<file path="src/rtl/clk_div_pkg.sv">
// ============================================================================
// Module   : clk_div_pkg
// Brief    : Shared types and reset constants for the clk_div_multi generator.
// Revision : 1.0 - initial release
// ============================================================================
`default_nettype none

package clk_div_pkg;

    typedef enum logic [0:0] {
        IDLE = 1'b0,
        RUN  = 1'b1
    } chan_state_e;

    localparam int DIV_RST  = 2;
    localparam int HIGH_RST = 1;
    localparam int DIV_MIN  = 2;

endpackage

`default_nettype wire

</file>
<file path="src/rtl/clk_div_chan.sv">
// ============================================================================
// Module   : clk_div_chan
// Brief    : One generator channel: phase counter, active/shadow period and
//            high time, pending flag. High-time registers exist only when
//            CLKGEN_DUTY_EN is defined; otherwise high time is half the period.
// Revision : 1.0 - initial release
// ============================================================================
`default_nettype none

module clk_div_chan
    import clk_div_pkg::*;
#(
    parameter int DW = 25
) (
    input  logic          clk,
    input  logic          rst,
    input  logic          i_wr,
    input  logic [DW-1:0] i_cfg_div,
    input  logic [DW-1:0] i_cfg_high,
    input  logic          i_en,
    input  logic          i_sync,
    output logic          o_pend,
    output logic          o_sig,
    output logic          o_tick
);

    chan_state_e   r_state;
    chan_state_e   w_state_nxt;
    logic [DW-1:0] r_cnt;
    logic [DW-1:0] r_div;
    logic [DW-1:0] r_div_s;
    logic          r_pend;
    logic          r_sig;
    logic          r_tick;

    logic [DW-1:0] w_div_clamp;
    logic          w_wrap;
    logic          w_apply;
    logic [DW-1:0] w_div_eff;
    logic [DW-1:0] w_high_eff;
    logic [DW-1:0] w_nxt;
    logic [DW-1:0] w_cnt_nxt;
    logic          w_sig_nxt;
    logic          w_tick_nxt;

    assign w_div_clamp = (i_cfg_div < DW'(DIV_MIN)) ? DW'(DIV_MIN) : i_cfg_div;
    assign w_wrap      = i_sync || (r_cnt == r_div - DW'(1));
    // Shadow values move to active only at a phase-0 edge, or straight away in IDLE.
    assign w_apply     = r_pend && ((r_state == IDLE) || (i_en && w_wrap));
    assign w_div_eff   = w_apply ? r_div_s : r_div;
    assign w_nxt       = w_wrap ? '0 : r_cnt + DW'(1);

`ifdef CLKGEN_DUTY_EN
    logic [DW-1:0] r_high;
    logic [DW-1:0] r_high_s;

    assign w_high_eff = w_apply ? r_high_s : r_high;

    always_ff @(posedge clk) begin
        if (rst) begin
            r_high   <= DW'(HIGH_RST);
            r_high_s <= DW'(HIGH_RST);
        end else begin
            if (i_wr)
                r_high_s <= i_cfg_high;
            if (w_apply)
                r_high <= r_high_s;
        end
    end
`else
    logic w_unused_high;

    assign w_unused_high = ^i_cfg_high;
    assign w_high_eff    = w_div_eff >> 1;
`endif

    always_comb begin
        w_state_nxt = r_state;
        w_cnt_nxt   = r_cnt;
        w_sig_nxt   = 1'b0;
        w_tick_nxt  = 1'b0;
        case (r_state)
            IDLE: begin
                w_cnt_nxt = '0;
                if (i_en) begin
                    w_state_nxt = RUN;
                    w_sig_nxt   = (w_high_eff != '0);
                    w_tick_nxt  = 1'b1;
                end
            end
            RUN: begin
                if (!i_en) begin
                    w_state_nxt = IDLE;
                    w_cnt_nxt   = '0;
                end else begin
                    w_cnt_nxt  = w_nxt;
                    w_sig_nxt  = (w_nxt < w_high_eff);
                    w_tick_nxt = (w_nxt == '0);
                end
            end
            default: w_state_nxt = IDLE;
        endcase
    end

    always_ff @(posedge clk) begin
        if (rst)
            r_state <= IDLE;
        else
            r_state <= w_state_nxt;
    end

    always_ff @(posedge clk) begin
        if (rst) begin
            r_cnt   <= '0;
            r_div   <= DW'(DIV_RST);
            r_div_s <= DW'(DIV_RST);
            r_pend  <= 1'b0;
            r_sig   <= 1'b0;
            r_tick  <= 1'b0;
        end else begin
            r_cnt  <= w_cnt_nxt;
            r_sig  <= w_sig_nxt;
            r_tick <= w_tick_nxt;
            if (i_wr)
                r_div_s <= w_div_clamp;
            if (w_apply)
                r_div <= r_div_s;
            if (i_wr)
                r_pend <= 1'b1;
            else if (w_apply)
                r_pend <= 1'b0;
        end
    end

    assign o_pend = r_pend;
    assign o_sig  = r_sig;
    assign o_tick = r_tick;

endmodule

`default_nettype wire

</file>
<file path="src/rtl/clk_div_multi.sv">
// ============================================================================
// Module   : clk_div_multi
// Brief    : NCH-channel programmable clock/strobe generator on clk_50M.
//            Optional per-channel high time enabled by CLKGEN_DUTY_EN.
// Revision : 1.0 - initial release
// ============================================================================
`default_nettype none

module clk_div_multi
    import clk_div_pkg::*;
#(
    parameter  int NCH = 4,
    parameter  int DW  = 25,
    localparam int CHW = (NCH > 1) ? $clog2(NCH) : 1
) (
    input  logic           clk_50M,
    input  logic           rst,
    input  logic           cfg_valid,
    output logic           cfg_ready,
    input  logic [CHW-1:0] cfg_ch,
    input  logic [DW-1:0]  cfg_div,
    input  logic [DW-1:0]  cfg_high,
    input  logic [NCH-1:0] en,
    input  logic           sync_in,
    output logic [NCH-1:0] sig_out,
    output logic [NCH-1:0] tick
);

    logic [NCH-1:0] w_pend;
    logic           w_accept;

    // Unmapped channel numbers report ready; their writes decode to nothing.
    always_comb begin
        cfg_ready = 1'b1;
        for (int i = 0; i < NCH; i++) begin
            if (cfg_ch == CHW'(i))
                cfg_ready = !w_pend[i];
        end
    end

    assign w_accept = cfg_valid && cfg_ready;

    for (genvar gi = 0; gi < NCH; gi++) begin : g_chan
        logic w_wr;

        assign w_wr = w_accept && (cfg_ch == CHW'(gi));

        clk_div_chan #(
            .DW (DW)
        ) u_chan (
            .clk        (clk_50M),
            .rst        (rst),
            .i_wr       (w_wr),
            .i_cfg_div  (cfg_div),
            .i_cfg_high (cfg_high),
            .i_en       (en[gi]),
            .i_sync     (sync_in),
            .o_pend     (w_pend[gi]),
            .o_sig      (sig_out[gi]),
            .o_tick     (tick[gi])
        );
    end

endmodule

`default_nettype wire

</file>
<file path="config.mk">
export PLATFORM = asap7
export DESIGN_NAME = clk_div_multi
export DESIGN_NICKNAME = d
export VERILOG_FILES = /design/src/rtl/clk_div_pkg.sv /design/src/rtl/clk_div_chan.sv /design/src/rtl/clk_div_multi.sv
export SDC_FILE = /design/constraint.sdc
export NUM_CORES = 1
export LEC_CHECK = 0
export BUFFER_PORTS_ARGS = -buffer_cell BUFx2_ASAP7_75t_R
export CORE_ASPECT_RATIO = 1.75
export CORE_UTILIZATION = 40
export CORNER = BC
export DETAILED_ROUTE_END_ITERATION = 8
export SKIP_CTS_REPAIR_TIMING = 1
export SYNTH_ARGS = -nofsm -noshare
export SYNTH_HDL_FRONTEND = slang
export SYNTH_SLANG_ARGS = --single-unit
</file>
<file path="constraint.sdc">
# times in ps, capacitances in fF
create_clock -name clk_50M -period 510 [get_ports clk_50M]
set_input_delay 127.5 -clock clk_50M [delete_from_list [all_inputs] [get_ports clk_50M]]
set_output_delay 127.5 -clock clk_50M [all_outputs]
set_load 10 [all_outputs]
</file>
== After elaboration in Yosys (flattened, before gate mapping) ==
Cells that the tools add are included.

* Order comparisons: 5
* $add $sub $neg: 8
* Bitwise operators: 4
* Reductions and logical operators: 38
* Equal/unequal tests: 7
* Muxes and demuxes: 53

{| class="wikitable"
|+ Operators with widths
! cell !! count
|-
| 25-bit two-way mux || 13
|-
| 25-bit one-hot mux with 2 select lines || 4
|-
| 25-bit by 1-bit adder with 25-bit output (second input constant) || 4
|-
| 25-bit equality test || 4
|-
| 25-bit zero test || 4
|-
| 25-bit by 24-bit < comparator with 1-bit output || 4
|-
| 25-bit nonzero test || 4
|-
| 25-bit by 1-bit subtractor with 25-bit output (second input constant) || 4
|-
| 1-bit two-way mux || 28
|-
| 25-bit by 2-bit < comparator with 1-bit output (second input constant) || 1
|-
| 1-bit one-hot mux with 2 select lines || 8
|-
| 1-bit logical AND || 13
|-
| 1-bit logical OR || 8
|-
| 2-bit nonzero test || 4
|-
| 2-bit equality test (second input constant) || 2
|-
| 1-bit zero test || 4
|-
| 1-bit inverter || 4
|-
| 2-bit by 1-bit equality test with 1-bit output (second input constant) || 1
|-
| 2-bit zero test || 1
|}

* Logic and storage cells: 147
* Register bits after elaboration: 316

== Logic depth before layout (Yosys ltp) ==
Gate-level depths: netlist of run 1.

* Depth in word-level cells: 10
* Mapped depth: 18
* Mapped depth without buffers: 14

== By module ==
From an unflattened synthesis of run 1, not the netlist that was laid out.

* Cells, all modules: 2947
* Area, all modules: 361.497 um^2

{| class="wikitable"
|+ Modules (own cells, without submodules)
! module !! sequential area each (um^2) !! times used !! cells each !! area an instance (um^2)
|-
| clk_div_chan at g_chan[0].u_chan ... || 23.036 || 3 || 734 || 90.381
|-
| clk_div_chan at g_chan[3].u_chan || 23.036 || 1 || 731 || 89.157
|-
| clk_div_multi || 0.000 || 1 || 14 || 1.196
|}

== Least setup slack after synthesis of run 1 ==
OpenSTA, ideal clock, no wires.

* Kind: reg-to-reg
* Start point: register g_chan[3].u_chan.r_cnt[2]
* End point: register g_chan[3].u_chan.r_sig
* Data required time: 499.9 ps
* Buffers on the path: 1
* Cell stages (with the launch flop): 16
* Arrival: 450.1 ps
* Slack: 49.8 ps
* Cell sequence: DFFHQNx1 > BUFx2 > OR5x1 > OR5x1 > OR5x1 > OR3x1 > OR3x1 > OR4x1 > OR3x1 > XOR2x2 > NAND2x1 > XNOR2x2 > OR4x1 > AO21x1 > AO21x1 > OA211x2

* Cells in the longest elaborated chain, start to end: 9
* Elaborated cells on any way between the ends: 13
* Those cells by class: add/sub: 1; order compare: 1; eq/ne: 1; mux: 5; reduce/logical: 5

{| class="wikitable"
|+ Ends and longest elaborated chain
! item !! RTL line !! text
|-
| start: declaration || clk_div_chan.sv:29 || <nowiki>logic [DW-1:0] r_cnt;</nowiki>
|-
| start signal: assignment || clk_div_chan.sv:121 || <nowiki>r_cnt <= w_cnt_nxt;</nowiki>
|-
| parallel branches: the longest is 8 deep, another holds 25-bit by 1-bit adder with 25-bit output || n/a ||
|-
| 1-bit one-hot mux with 2 select lines (*) || clk_div_chan.sv:82 || <nowiki>case (r_state)</nowiki>
|-
| end signal: assignment || clk_div_chan.sv:122 || <nowiki>r_sig <= w_sig_nxt;</nowiki>
|-
| end: declaration || clk_div_chan.sv:33 || <nowiki>logic r_sig;</nowiki>
|}

Every way passes the cells marked *.
A chain may end at the register's enable or synchronous reset.

== Worst setup path in the final report of run 1 ==
* Start point: register g_chan[1].u_chan.r_div[0]
* End point: register g_chan[1].u_chan.r_sig

* Cells in the longest elaborated chain, start to end: 10
* Elaborated cells on any way between the ends: 13
* Those cells by class: add/sub: 1; order compare: 1; eq/ne: 1; mux: 5; reduce/logical: 5

{| class="wikitable"
|+ Ends and longest elaborated chain
! item !! RTL line !! text
|-
| start: declaration || clk_div_chan.sv:30 || <nowiki>logic [DW-1:0] r_div;</nowiki>
|-
| start signal: assignment || clk_div_chan.sv:115 || <nowiki>r_div <= DW'(DIV_RST);</nowiki>
|-
| start signal: assignment || clk_div_chan.sv:127 || <nowiki>r_div <= r_div_s;</nowiki>
|-
| 25-bit by 1-bit subtractor with 25-bit output (*) || clk_div_chan.sv:47 || <nowiki>assign w_wrap = i_sync || (r_cnt == r_div - DW'(1));</nowiki>
|-
| 25-bit equality test (*) || clk_div_chan.sv:47 ||
|-
| 1-bit logical OR (*) || clk_div_chan.sv:47 ||
|-
| 1-bit logical AND || clk_div_chan.sv:49 || <nowiki>assign w_apply = r_pend && ((r_state == IDLE) || (i_en && w_wrap));</nowiki>
|-
| 1-bit logical OR || clk_div_chan.sv:49 ||
|-
| 1-bit logical AND || clk_div_chan.sv:49 ||
|-
| 25-bit two-way mux || clk_div_chan.sv:50 || <nowiki>assign w_div_eff = w_apply ? r_div_s : r_div;</nowiki>
|-
| 25-bit by 24-bit < comparator with 1-bit output or 25-bit nonzero test (tied branches) || clk_div_chan.sv:97, clk_div_chan.sv:87 ||
|-
| 1-bit two-way mux (on tied branches) || clk_div_chan.sv:92, clk_div_chan.sv:85 ||
|-
| 1-bit one-hot mux with 2 select lines (*) || clk_div_chan.sv:82 ||
|-
| end signal: assignment || clk_div_chan.sv:122 ||
|-
| end: declaration || clk_div_chan.sv:33 ||
|}

Every way passes the cells marked *; elsewhere a longest branch is shown, timed or not.

==> metrics.md, run 1 <==
| Metric | Value |
|---|---|
| Status | `complete, no violations` |
| Post-synthesis sequential area ratio | `between 20% and 30%` |
| Pwr per Cell Area | `around 6400 nW/um2` |
| Syn. warnings | `1` |
| Number of setup violations in the final report | `0` |
| Drt first pass iters | `4` |
| Tcrit/Tclk final | `between 90% and 100%` |
| Placed Instances | `2846` |
| Synthesis-to-layout area growth | `4.146%` |
| Measured slew at the worst slew-check pin | `around 180 ps` |
| Nets | `2647` |
| Fmax | `2058 MHz` |
| CP startpoint kind | `flip-flop` |
| Count leader, synth | `DFFHQNx1` |
| Static leakage | `238.9 nW` |
| Main flop type after synthesis | `DFFHQNx1` |
| Relative slew slack | `about 44%` |
| Top cells by area, synth | `DFFHQNx1 (28%), NAND2x1 (6.5%), AND3x1 (6.5%), XNOR2x2 (6.1%), AND2x2 (4.7%)` |
| Netlist cell types | `38` |
| Crit path capture type | `flip-flop` |
| Pins Over Slew Limit | `0` |
| DP HPWL | `6.188 mm` |
| Avg Synthesized Cell Area | `0.1245 um2` |
| Non-filler cells, final | `approximately 2900` |
| VDD IR max | `2.674 mV` |
| R2r setup slk | `24 ps` |
| Routed wl M4 | `399 um` |
| Max Cap Viol | `0` |
| Final Cell Area | `338.4 um2` |
| Largest net degree at the start of global routing | `81` |
| Most instantiated cells after synthesis | `DFFHQNx1 (316), NAND2x1 (242), AND3x1 (240)` |
| Die ar. | `934.8 um2` |
| GP Congestion | `0.5931` |
| Clk pin slew, worst setup/hold paths | `15 ps` |
| Fraction of registers with async set or reset after synthesis | `0%` |
| Unrepaired setup endpoints after global routing | `no` |
| Via/cell ratio | `8.324` |
| Fin. Hold Viols | `0` |
| CTS Root Cell | `BUFx8` |
| Post-Route WL | `8.071 mm` |
| Post-synth top area cell | `DFFHQNx1` |
| Per-cell routed wire length | `2.808 um` |
| Placed Area | `331.4 um2` |
| Antenna Nets Post-Route | `0` |
| Critical path type | `flip-flop to flip-flop` |
| Fin Clk Skew | `7.774 ps` |
| Initial DRC Count | `540` |
| Hold Crit Class | `flip-flop to flip-flop` |
| CTS sink cnt | `316` |
| CP arrival | `549 ps` |
| Worst-path fanout max | `22` |
| Die height | `39.70 um` |
| Worst-Skew Late Latency | `71 ps` |
| Routed M3 length | `about 4.7 mm` |
| WL M2 | `2.678 mm` |
| GR Util All Layers | `10.06%` |
| Effective utilization at floorplan | `40.29%` |
| I/O Pins | `between 60 and 70` |
| Yosys top cell area share | `28.36%` |
| Clock Path Buffers | `3` |
| Synthesized cell area | `324.9 um2` |
| PortBufs | `between 40 and 50` |
| CTS tree | `built` |
| Share of layout cells above drive strength 1 | `33.05%` |
| Setup TNS | `0 ps` |
| Core ar. | `between 800 and 900 um2` |
| Clock buffer count from CTS | `17` |
| GRT overflow | `0` |
| Final core utilization | `41.96%` |
| Syn nets | `roughly 2700` |
| Level count of the clock H-tree | `1` |
| First-pass GRT wire length | `12.13 mm` |
| Vias in the first global route | `22200` |
| Critical Path RT | `573 ps` |
| Register bit total from synthesis | `316` |
| Min Tclk post-route | `486.0 ps` |
| # diodes | `0` |
| Synthesized netlist cell count | `2611` |
| DRC | `0` |
| Vias | `between 20000 and 25000` |
| Row count | `139` |
| Chip width | `~24 um` |
==> metrics by stage <==
stage / hold WS (ps) / setup slack (ps) / power (mW)
global placement: 47.55 / 26.68 / 1.457
CTS: 48.03 / 27.06 / 2.157
floorplan: 45.54 / 49.76 / 1.396
finish: 48.17 / 23.98 / 2.149
global route: 49.71 / 11.32 / 2.196
detailed placement: 47.48 / 27.13 / 1.460
==> sequential cells by signal, indices dropped and copies added (netlist names) <==
signal and cells:
g_chan.u_chan.r_cnt 100, g_chan.u_chan.r_div 100, g_chan.u_chan.r_div_s 100, g_chan.u_chan.o_pend 4, g_chan.u_chan.o_sig 4, g_chan.u_chan.o_tick 4, g_chan.u_chan.r_state 4
==> layout make-up <==
| type | count | area, um2 |
|---|---|---|
| clock buffer | 23 | 6.503 |
| clock inverter | 5 | 0.5103 |
| fill | 3889 | 468.2 |
| inverter | 149 | 6.546 |
| multi-input combinational | 1979 | 214.0 |
| sequential | 316 | 92.15 |
| tap | 278 | 8.106 |
| timing repair buffer | 124 | 10.63 |
==> layer usage <==
layer / global-route usage, % / part of all wire, % / up-vias
M1: - / - / 9236
M4: 0.8897 / 4.9 / 152
M3: 25.19 / 59 / 993
M6: 0 / 0 / 0
M7: 0 / 0 / -
M2: 19.20 / 33 / 13540
M5: 2.527 / 3.3 / 0
==> path summary, 6_finish.rpt <==
| check | startpoint | end | cells past startpoint |
|---|---|---|---|
| setup reg to reg | g_chan[1].u_chan.r_div[0] | g_chan[1].u_chan.o_sig | 16 |
| hold reg to reg | g_chan[1].u_chan.r_div_s[1] | g_chan[1].u_chan.r_div_s[1] | 2 |
| setup / recovery | g_chan[1].u_chan.r_div[0] | g_chan[1].u_chan.o_sig | 16 |
| hold / removal | g_chan[1].u_chan.r_div_s[1] | g_chan[1].u_chan.r_div_s[1] | 2 |
==> where the power goes <==
group,switching [mW],internal (mW),leakage (nW)
registers,0.0323,0.973,51.5
clock network,0.350,0.369,6.89
logic,0.229,0.196,180
total,0.611,1.54,239
==> cells in the final DEF (no fill, tap or decap), types with 68 or more instances in the layout <==
cell type,n
XOR2x2,77
AOI21x1,68
AO21x1,158
DFFHQNx1,316
INVx1,148
OR3x1,90
NOR2x1,92
AND3x1,240
XNOR2x2,124
OA211x2,127
AND2x2,173
NAND2x1,242
OA21x2,84
AND4x1,82
BUFx3,74
==> kinds of logic (layout without fill, tap and decap cells) <==
group,Yosys count,after routing,synth area share [%]
AND/OR/NAND/NOR,1129,1129,32.26
XOR/XNOR,201,201,9.921
buffers and inverters,316,301,5.793
flip-flops,316,316,28.36
AO/OA/AOI/OAI,629,629,22.87
adder cells (fa/ha/maj),20,20,0.8076
==> worst max-delay path, cell delays in order (launching register included) <==
cell and delay, ps:
DFFHQNx1 51, AND4x1 46, BUFx3 24, AND4x1 30, XNOR2x2 27, OR3x1 21, OR5x1 40, OA31x2 36
BUFx6f 29, NAND2x1 16, NAND2x1 16, XOR2x2 28, OAI21x1 9, OR5x1 35, OA22x2 19, OA211x2 26
OA21x2 18
Power figures use the tool's default switching activity.
==> inputs of run 2 (changes only) <==
--- a/config.mk
+++ b/config.mk
@@ -6,10 +6,14 @@
 export NUM_CORES = 1
 export LEC_CHECK = 0
 export BUFFER_PORTS_ARGS = -buffer_cell BUFx2_ASAP7_75t_R
+export CELL_PAD_IN_SITES_DETAIL_PLACEMENT = 1
+export CELL_PAD_IN_SITES_GLOBAL_PLACEMENT = 1
 export CORE_ASPECT_RATIO = 1.75
 export CORE_UTILIZATION = 40
 export CORNER = BC
 export DETAILED_ROUTE_END_ITERATION = 8
+export PLACE_DENSITY_LB_ADDON = 0.1
+export REMOVE_ABC_BUFFERS = 1
 export SKIP_CTS_REPAIR_TIMING = 1
 export SYNTH_ARGS = -nofsm -noshare
 export SYNTH_HDL_FRONTEND = slang
==> metrics.md, run 2 (synthesized netlist as in run 1, its figures left out) <==
| Metric | Value |
|---|---|
| Status | `complete, no violations (unchanged)` |
| PortBufs | `43 (unchanged)` |
| Total chip power | `2.166 mW (was 2.149 mW)` |
| Hold Crit Class | `flip-flop to flip-flop (unchanged)` |
| Level count of the clock H-tree | `1 (unchanged)` |
| Largest net degree at the start of global routing | `77 (was 81)` |
| Critical R2R Capture | `g_chan[1].u_chan.o_sig (unchanged)` |
| CP startpoint kind | `flip-flop (unchanged)` |
| Crit path capture type | `flip-flop (unchanged)` |
| Fin Clk Skew | `7.861 ps (was 7.774 ps)` |
| Drt first pass iters | `4 (unchanged)` |
| CTS Root Cell | `BUFx8 (unchanged)` |
| Cell depth of the worst hold path | `2 (unchanged)` |
| Worst r2r src | `g_chan[1].u_chan.r_div[3] (was g_chan[1].u_chan.r_div[0])` |
| DP HPWL | `6.741 mm (was 6.188 mm)` |
| First-pass GRT wire length | `12.96 mm (was 12.13 mm)` |
| Most frequent cells in the layout | `DFFHQNx1 (316), NAND2x1 (242), AND3x1 (240), AND2x2 (173), AO21x1 (158) (unchanged)` |
| DRC | `0 (unchanged)` |
| GRT overflow | `0 (unchanged)` |
| GP Congestion | `0.5701 (was 0.5931)` |
| WL M2 | `3.105 mm (was 2.678 mm)` |
| Unrepaired setup endpoints after global routing | `no (unchanged)` |
| Setup ws final | `20.93 ps (was 23.98 ps)` |
| Fin. Hold Viols | `0 (unchanged)` |
| VDD IR max | `4.366 mV (was 2.674 mV)` |
| Commonest non-fill, non-tap cell in the layout | `DFFHQNx1 (unchanged)` |
| Chip width | `23.55 um (unchanged)` |
| Row count | `139 (unchanged)` |
| FILL cells | `4945 (was 3889)` |
| Per-cell routed wire length | `3.023 um (was 2.808 um)` |
| Die ar. | `934.8 um2 (unchanged)` |
| Max Cap Viol | `0 (unchanged)` |
| Worst-Skew Late Latency | `73 ps (was 71 ps)` |
| CTS sink cnt | `316 (unchanged)` |
| Relative slew slack | `43.75% (was 44.18%)` |
| Tcrit/Tclk final | `95.90% (was 95.30%)` |
| Min Tclk post-route | `489.1 ps (was 486.0 ps)` |
| # diodes | `0 (unchanged)` |
| Measured slew at the worst slew-check pin | `180.0 ps (was 178.6 ps)` |
| I/O Pins | `69 (unchanged)` |
| Routed M3 length | `5.045 mm (was 4.729 mm)` |
| Pre-CTS setup slack | `22.81 ps (was 27.13 ps)` |
| Vias in the first global route | `22600 (was 22200)` |
| Synthesis-to-layout area growth | `4.424% (was 4.146%)` |
| Clock Path Buffers | `3 (unchanged)` |
| Nets | `2646 (was 2647)` |
| Via/cell ratio | `8.234 (was 8.324)` |
| Pwr per Cell Area | `6383 nW/um2 (was 6350 nW/um2)` |
| Depth of the most critical reg-to-reg path | `16 (unchanged)` |
| Share of layout cells above drive strength 1 | `33.10% (was 33.05%)` |
| Hold Path Sink | `g_chan[1].u_chan.r_div_s[1] (unchanged)` |
| Post-Route WL | `8.693 mm (was 8.071 mm)` |
| Clk pin slew, worst setup/hold paths | `17 ps (was 15 ps)` |
| Pins Over Slew Limit | `0 (unchanged)` |
| CTS tree | `built (unchanged)` |
| Setup TNS | `0 ps (unchanged)` |
| Static leakage | `238.4 nW (was 238.9 nW)` |
| Core ar. | `806.6 um2 (unchanged)` |
| Effective utilization at floorplan | `40.29% (unchanged)` |
| Die height | `39.70 um (unchanged)` |
| Critical path type | `flip-flop to flip-flop (unchanged)` |
| Start point of the worst hold path | `g_chan[1].u_chan.r_div_s[1] (unchanged)` |
| Initial DRC Count | `466 (was 540)` |
| Worst-path fanout max | `20 (was 22)` |
| Critical Path RT | `578 ps (was 573 ps)` |
| Fmax | `2045 MHz (was 2058 MHz)` |
| Vias | `23680 (was 23920)` |
| Largest regs | `g_chan.u_chan.r_cnt x100, g_chan.u_chan.r_div x100, g_chan.u_chan.r_div_s x100 (unchanged)` |
| GR Util All Layers | `10.90% (was 10.06%)` |
| R2r setup slk | `21 ps (was 24 ps)` |
| Clock buffer count from CTS | `18 (was 17)` |
| Antenna Nets Post-Route | `0 (unchanged)` |
| Number of setup violations in the final report | `0 (unchanged)` |
| Routed wl M4 | `343 um (was 399 um)` |
| CP arrival | `557 ps (was 549 ps)` |
[run 2: changes by cell type in the layout (fill, tap and decap cells not counted), sizes merged]
cell | previous run | this run
INV | 154 | 156
CKINVDC | 0 | 5
BUF | 147 | 142
[run 2: cell type report]
type | instances | area, um2 | area share [%]
repair buffers | 122 | 10.40 | 3.064
multi-input cells | 1979 | 214.0 | 63.06
flip-flops and latches | 316 | 92.15 | 27.16
clock inverters | 12 | 2.508 | 0.7391
clock buffers | 20 | 5.642 | 1.663
well taps | 278 | 8.106 | 2.389
inverters | 149 | 6.546 | 1.929
[run 2: power by group]
part           internal (mW)  leakage (nW)  switching (mW)  total, mW
logic                  0.195           180           0.231      0.426
clock network          0.338          6.95           0.395      0.733
registers              0.973          51.5          0.0337       1.01
total                   1.51           238           0.659       2.17
[run 2: worst max path at each step]
stage / start / to / cells after the start
detailed placement: g_chan[3].u_chan.r_cnt[4] / g_chan[3].u_chan.o_sig / 14
floorplan: g_chan[2].u_chan.r_div[2] / g_chan[2].u_chan.o_sig / 14
global route: g_chan[1].u_chan.r_div[3] / g_chan[1].u_chan.o_sig / 15
CTS: g_chan[3].u_chan.r_cnt[3] / g_chan[3].u_chan.o_sig / 14
global placement: g_chan[2].u_chan.r_div[0] / g_chan[2].u_chan.o_sig / 16
finish: g_chan[1].u_chan.r_div[3] / g_chan[1].u_chan.o_sig / 16
[run 2: metrics by stage]
stage / instance area, um2 / instances / hold WS, ps / utilization [%]
after floorplan: 312.6 / 2444 / 45.54 / -
final: 339.3 / 2876 / 48.11 / 42.07
after CTS: 339.3 / 2876 / 47.73 / 42.07
after global placement: 331.2 / 2844 / 47.34 / 41.06
after detailed placement: 331.2 / 2844 / 47.42 / 41.06
after global routing: 339.3 / 2876 / 49.93 / 42.07
[run 2: worst max-delay path, cell delays in order, from the launching register on]
cell and delay, ps:
DFFHQNx1 48, AND4x1 44, AND3x1 41, BUFx3 23
AND2x2 17, XNOR2x2 25, OR5x1 35, OA31x2 42
BUFx6f 30, NAND2x1 16, NAND2x1 17, XOR2x2 29
OAI21x1 9, OR5x1 36, OA22x2 20, OA211x2 27
OA21x2 17
[run 2: layer usage]
metal / track usage, % / up-vias
M7: 0 / -
M6: 0 / 0
M5: 1.913 / 2
M4: 0.8320 / 105
M3: 27.12 / 710
M2: 21.89 / 13630
M1: - / 9237
==> inputs of run 3 (changes only) <==
--- a/config.mk
+++ b/config.mk
@@ -8,10 +8,11 @@
 export BUFFER_PORTS_ARGS = -buffer_cell BUFx2_ASAP7_75t_R
 export CELL_PAD_IN_SITES_DETAIL_PLACEMENT = 1
 export CELL_PAD_IN_SITES_GLOBAL_PLACEMENT = 1
-export CORE_ASPECT_RATIO = 1.75
+export CORE_ASPECT_RATIO = 0.8
 export CORE_UTILIZATION = 40
 export CORNER = BC
 export DETAILED_ROUTE_END_ITERATION = 8
+export HOLD_SLACK_MARGIN = 2.0
 export PLACE_DENSITY_LB_ADDON = 0.1
 export REMOVE_ABC_BUFFERS = 1
 export SKIP_CTS_REPAIR_TIMING = 1
==> metrics.md, run 3 (synthesized netlist as in run 1, its figures left out) <==
| Metric | Value |
|---|---|
| Status | `complete, no violations (unchanged)` |
| Total chip power | `2.295 mW (was 2.166 mW)` |
| Via/cell ratio | `8.557 (was 8.234)` |
| Crit path depth | `16 (unchanged)` |
| Chip width | `33.87 um (was 23.55 um)` |
| CTS Root Cell | `BUFx8 (unchanged)` |
| Slowest cell on the critical path | `AND4x1 (was DFFHQNx1)` |
| Min Tclk post-route | `493.5 ps (was 489.1 ps)` |
| Cell depth of the worst hold path | `2 (unchanged)` |
| Row count | `94 (was 139)` |
| Nets | `2657 (was 2646)` |
| Clock Path Buffers | `3 (unchanged)` |
| Hold Crit Class | `flip-flop to flip-flop (unchanged)` |
| Worst path top cell family by delay | `simple AND/OR/NAND/NOR gates (unchanged)` |
| CP peak stage delay | `51 ps (was 48 ps)` |
| I/O Pins | `69 (unchanged)` |
| Setup ws final | `16.50 ps (was 20.93 ps)` |
| Commonest non-fill, non-tap cell in the layout | `DFFHQNx1 (unchanged)` |
| Die height | `27.49 um (was 39.70 um)` |
| Effective utilization at floorplan | `40.25% (was 40.29%)` |
| CP startpoint kind | `flip-flop (unchanged)` |
| Depth of the most critical reg-to-reg path | `16 (unchanged)` |
| Pre-CTS setup slack | `22.56 ps (was 22.81 ps)` |
| Pwr per Cell Area | `6745 nW/um2 (was 6383 nW/um2)` |
| Die ar. | `931.1 um2 (was 934.8 um2)` |
| Worst-path fanout max | `18 (was 20)` |
| Fin Clk Skew | `8.448 ps (was 7.861 ps)` |
| Measured slew at the worst slew-check pin | `195.5 ps (was 180.0 ps)` |
| Fmax | `2026 MHz (was 2045 MHz)` |
| CTS tree | `built (unchanged)` |
| Critical-path cell list | `AND4x1 -> AND3x1 -> BUFx3 -> AOI221x1 -> OR3x1 -> OR5x1 -> OA31x2 -> BUFx6f -> OR2x2 -> NAND2x1 -> AOI221x1 -> MAJx2 -> MAJx2 -> OA22x2 -> OA211x2 -> OA21x2 (was AND4x1 -> AND3x1 -> BUFx3 -> AND2x2 -> XNOR2x2 -> OR5x1 -> OA31x2 -> BUFx6f -> NAND2x1 -> NAND2x1 -> XOR2x2 -> OAI21x1 -> OR5x1 -> OA22x2 -> OA211x2 -> OA21x2)` |
| Max Cap Viol | `0 (unchanged)` |
| Vias | `24360 (was 23680)` |
| FILL cells | `4944 (was 4945)` |
| Start point of the worst hold path | `g_chan[1].u_chan.r_div_s[1] (unchanged)` |
| GP Congestion | `0.5669 (was 0.5701)` |
| First-pass GRT wire length | `12.77 mm (was 12.96 mm)` |
| Static leakage | `241.9 nW (was 238.4 nW)` |
| Largest regs | `g_chan.u_chan.r_cnt x100, g_chan.u_chan.r_div x100, g_chan.u_chan.r_div_s x100 (unchanged)` |
| Post-Route WL | `8.543 mm (was 8.693 mm)` |
| GRT overflow | `0 (unchanged)` |
| Clock buffer count from CTS | `20 (was 18)` |
| DRC | `0 (unchanged)` |
| Relative slew slack | `38.91% (was 43.75%)` |
| # diodes | `0 (unchanged)` |
| Crit path capture type | `flip-flop (unchanged)` |
| Antenna Nets Post-Route | `0 (unchanged)` |
| DP HPWL | `6.502 mm (was 6.741 mm)` |
| Critical path type | `flip-flop to flip-flop (unchanged)` |
| Multi-input gate area | `214.0 um2 (unchanged)` |
| Critical Path RT | `575 ps (was 578 ps)` |
| Tcrit/Tclk final | `96.76% (was 95.90%)` |
| Most frequent cells in the layout | `DFFHQNx1 (316), NAND2x1 (242), AND3x1 (240), AND2x2 (173), AO21x1 (158) (unchanged)` |
| Worst-Skew Late Latency | `75 ps (was 73 ps)` |
| Number of setup violations in the final report | `0 (unchanged)` |
| Core ar. | `807.2 um2 (was 806.6 um2)` |
| WP buf/inv | `2 (unchanged)` |
| Register area | `92.15 um2 (unchanged)` |
| VDD IR max | `3.723 mV (was 4.366 mV)` |
| Fin. Hold Viols | `0 (unchanged)` |
| Clk pin slew, worst setup/hold paths | `16 ps (was 17 ps)` |
| CTS sink cnt | `316 (unchanged)` |
| Drt first pass iters | `6 (was 4)` |
| Per-cell routed wire length | `3.001 um (was 3.023 um)` |
| Vias in the first global route | `22190 (was 22600)` |
| Worst Setup SP | `g_chan[1].u_chan.r_div[3] (unchanged)` |
| Unrepaired setup endpoints after global routing | `no (unchanged)` |
| Largest net degree at the start of global routing | `63 (was 77)` |
| Share of layout cells above drive strength 1 | `33.44% (was 33.10%)` |
| CP arrival | `558 ps (was 557 ps)` |
| Level count of the clock H-tree | `1 (unchanged)` |
| Worst r2r src | `g_chan[1].u_chan.r_div[3] (unchanged)` |
| GR Util All Layers | `10.67% (was 10.90%)` |
| Synthesis-to-layout area growth | `4.689% (was 4.424%)` |
| PortBufs | `43 (unchanged)` |
| Initial DRC Count | `476 (was 466)` |
| Pins Over Slew Limit | `0 (unchanged)` |
==> run 3: where the power goes <==
group	leakage, nW	total [mW]	internal, mW	switching [mW]
Sequential	51.5	1.01	0.975	0.0322
Clock	8.95	0.858	0.474	0.384
Combinational	181	0.430	0.197	0.232
Total	242	2.29	1.65	0.649
==> run 3: cell type report <==
class / count / share of cell area, %
inverters: 149 / 1.924
clock buffers: 28 / 2.430
well taps: 236 / 2.023
clock inverters: 8 / 0.3129
repair buffers: 131 / 3.322
flip-flops and latches: 316 / 27.09
multi-input cells: 1979 / 62.90
==> run 3: stage by stage <==
step | TNS [ps] | util [%] | hold WS [ps] | cells | instance area (um2)
global placement | 0 | 40.99 | 47.27 | 2811 | 330.8
CTS | 0 | 42.14 | 47.78 | 2847 | 340.2
global route | 0 | 42.14 | 49.72 | 2847 | 340.2
floorplan | -85.64 | - | 45.54 | 2444 | 312.6
finish | 0 | 42.14 | 48.29 | 2847 | 340.2
detailed placement | 0 | 40.99 | 47.54 | 2811 | 330.8
==> run 3: final timing paths <==
kind	endpoint	slack (ps)
min	g_chan[1].u_chan.r_div_s[1]	48
min reg2reg	g_chan[1].u_chan.r_div_s[1]	48
max	g_chan[1].u_chan.o_sig	17
max reg2reg	g_chan[1].u_chan.o_sig	17
==> run 3: per-layer routing <==
metal / wire length (um) / share of wire (%) / global-route usage, %
M2: 3936 / 46 / 28.38
M3: 4056 / 47 / 21.32
M4: 455 / 5.3 / 1.082
M5: 94 / 1.1 / 0.9122
M6: 0 / 0 / 0
M7: 0 / 0 / 0
==> run 3: worst register-to-register path: cells and delay by family (launching register included) <==
kind / cells / stage delay (ps)
AND/OR/NAND/NOR: 6 / 196
AO/OA/AOI/OAI: 6 / 139
buffers and inverters: 2 / 61
flip-flops: 1 / 46
adder cells (fa/ha/maj): 2 / 45
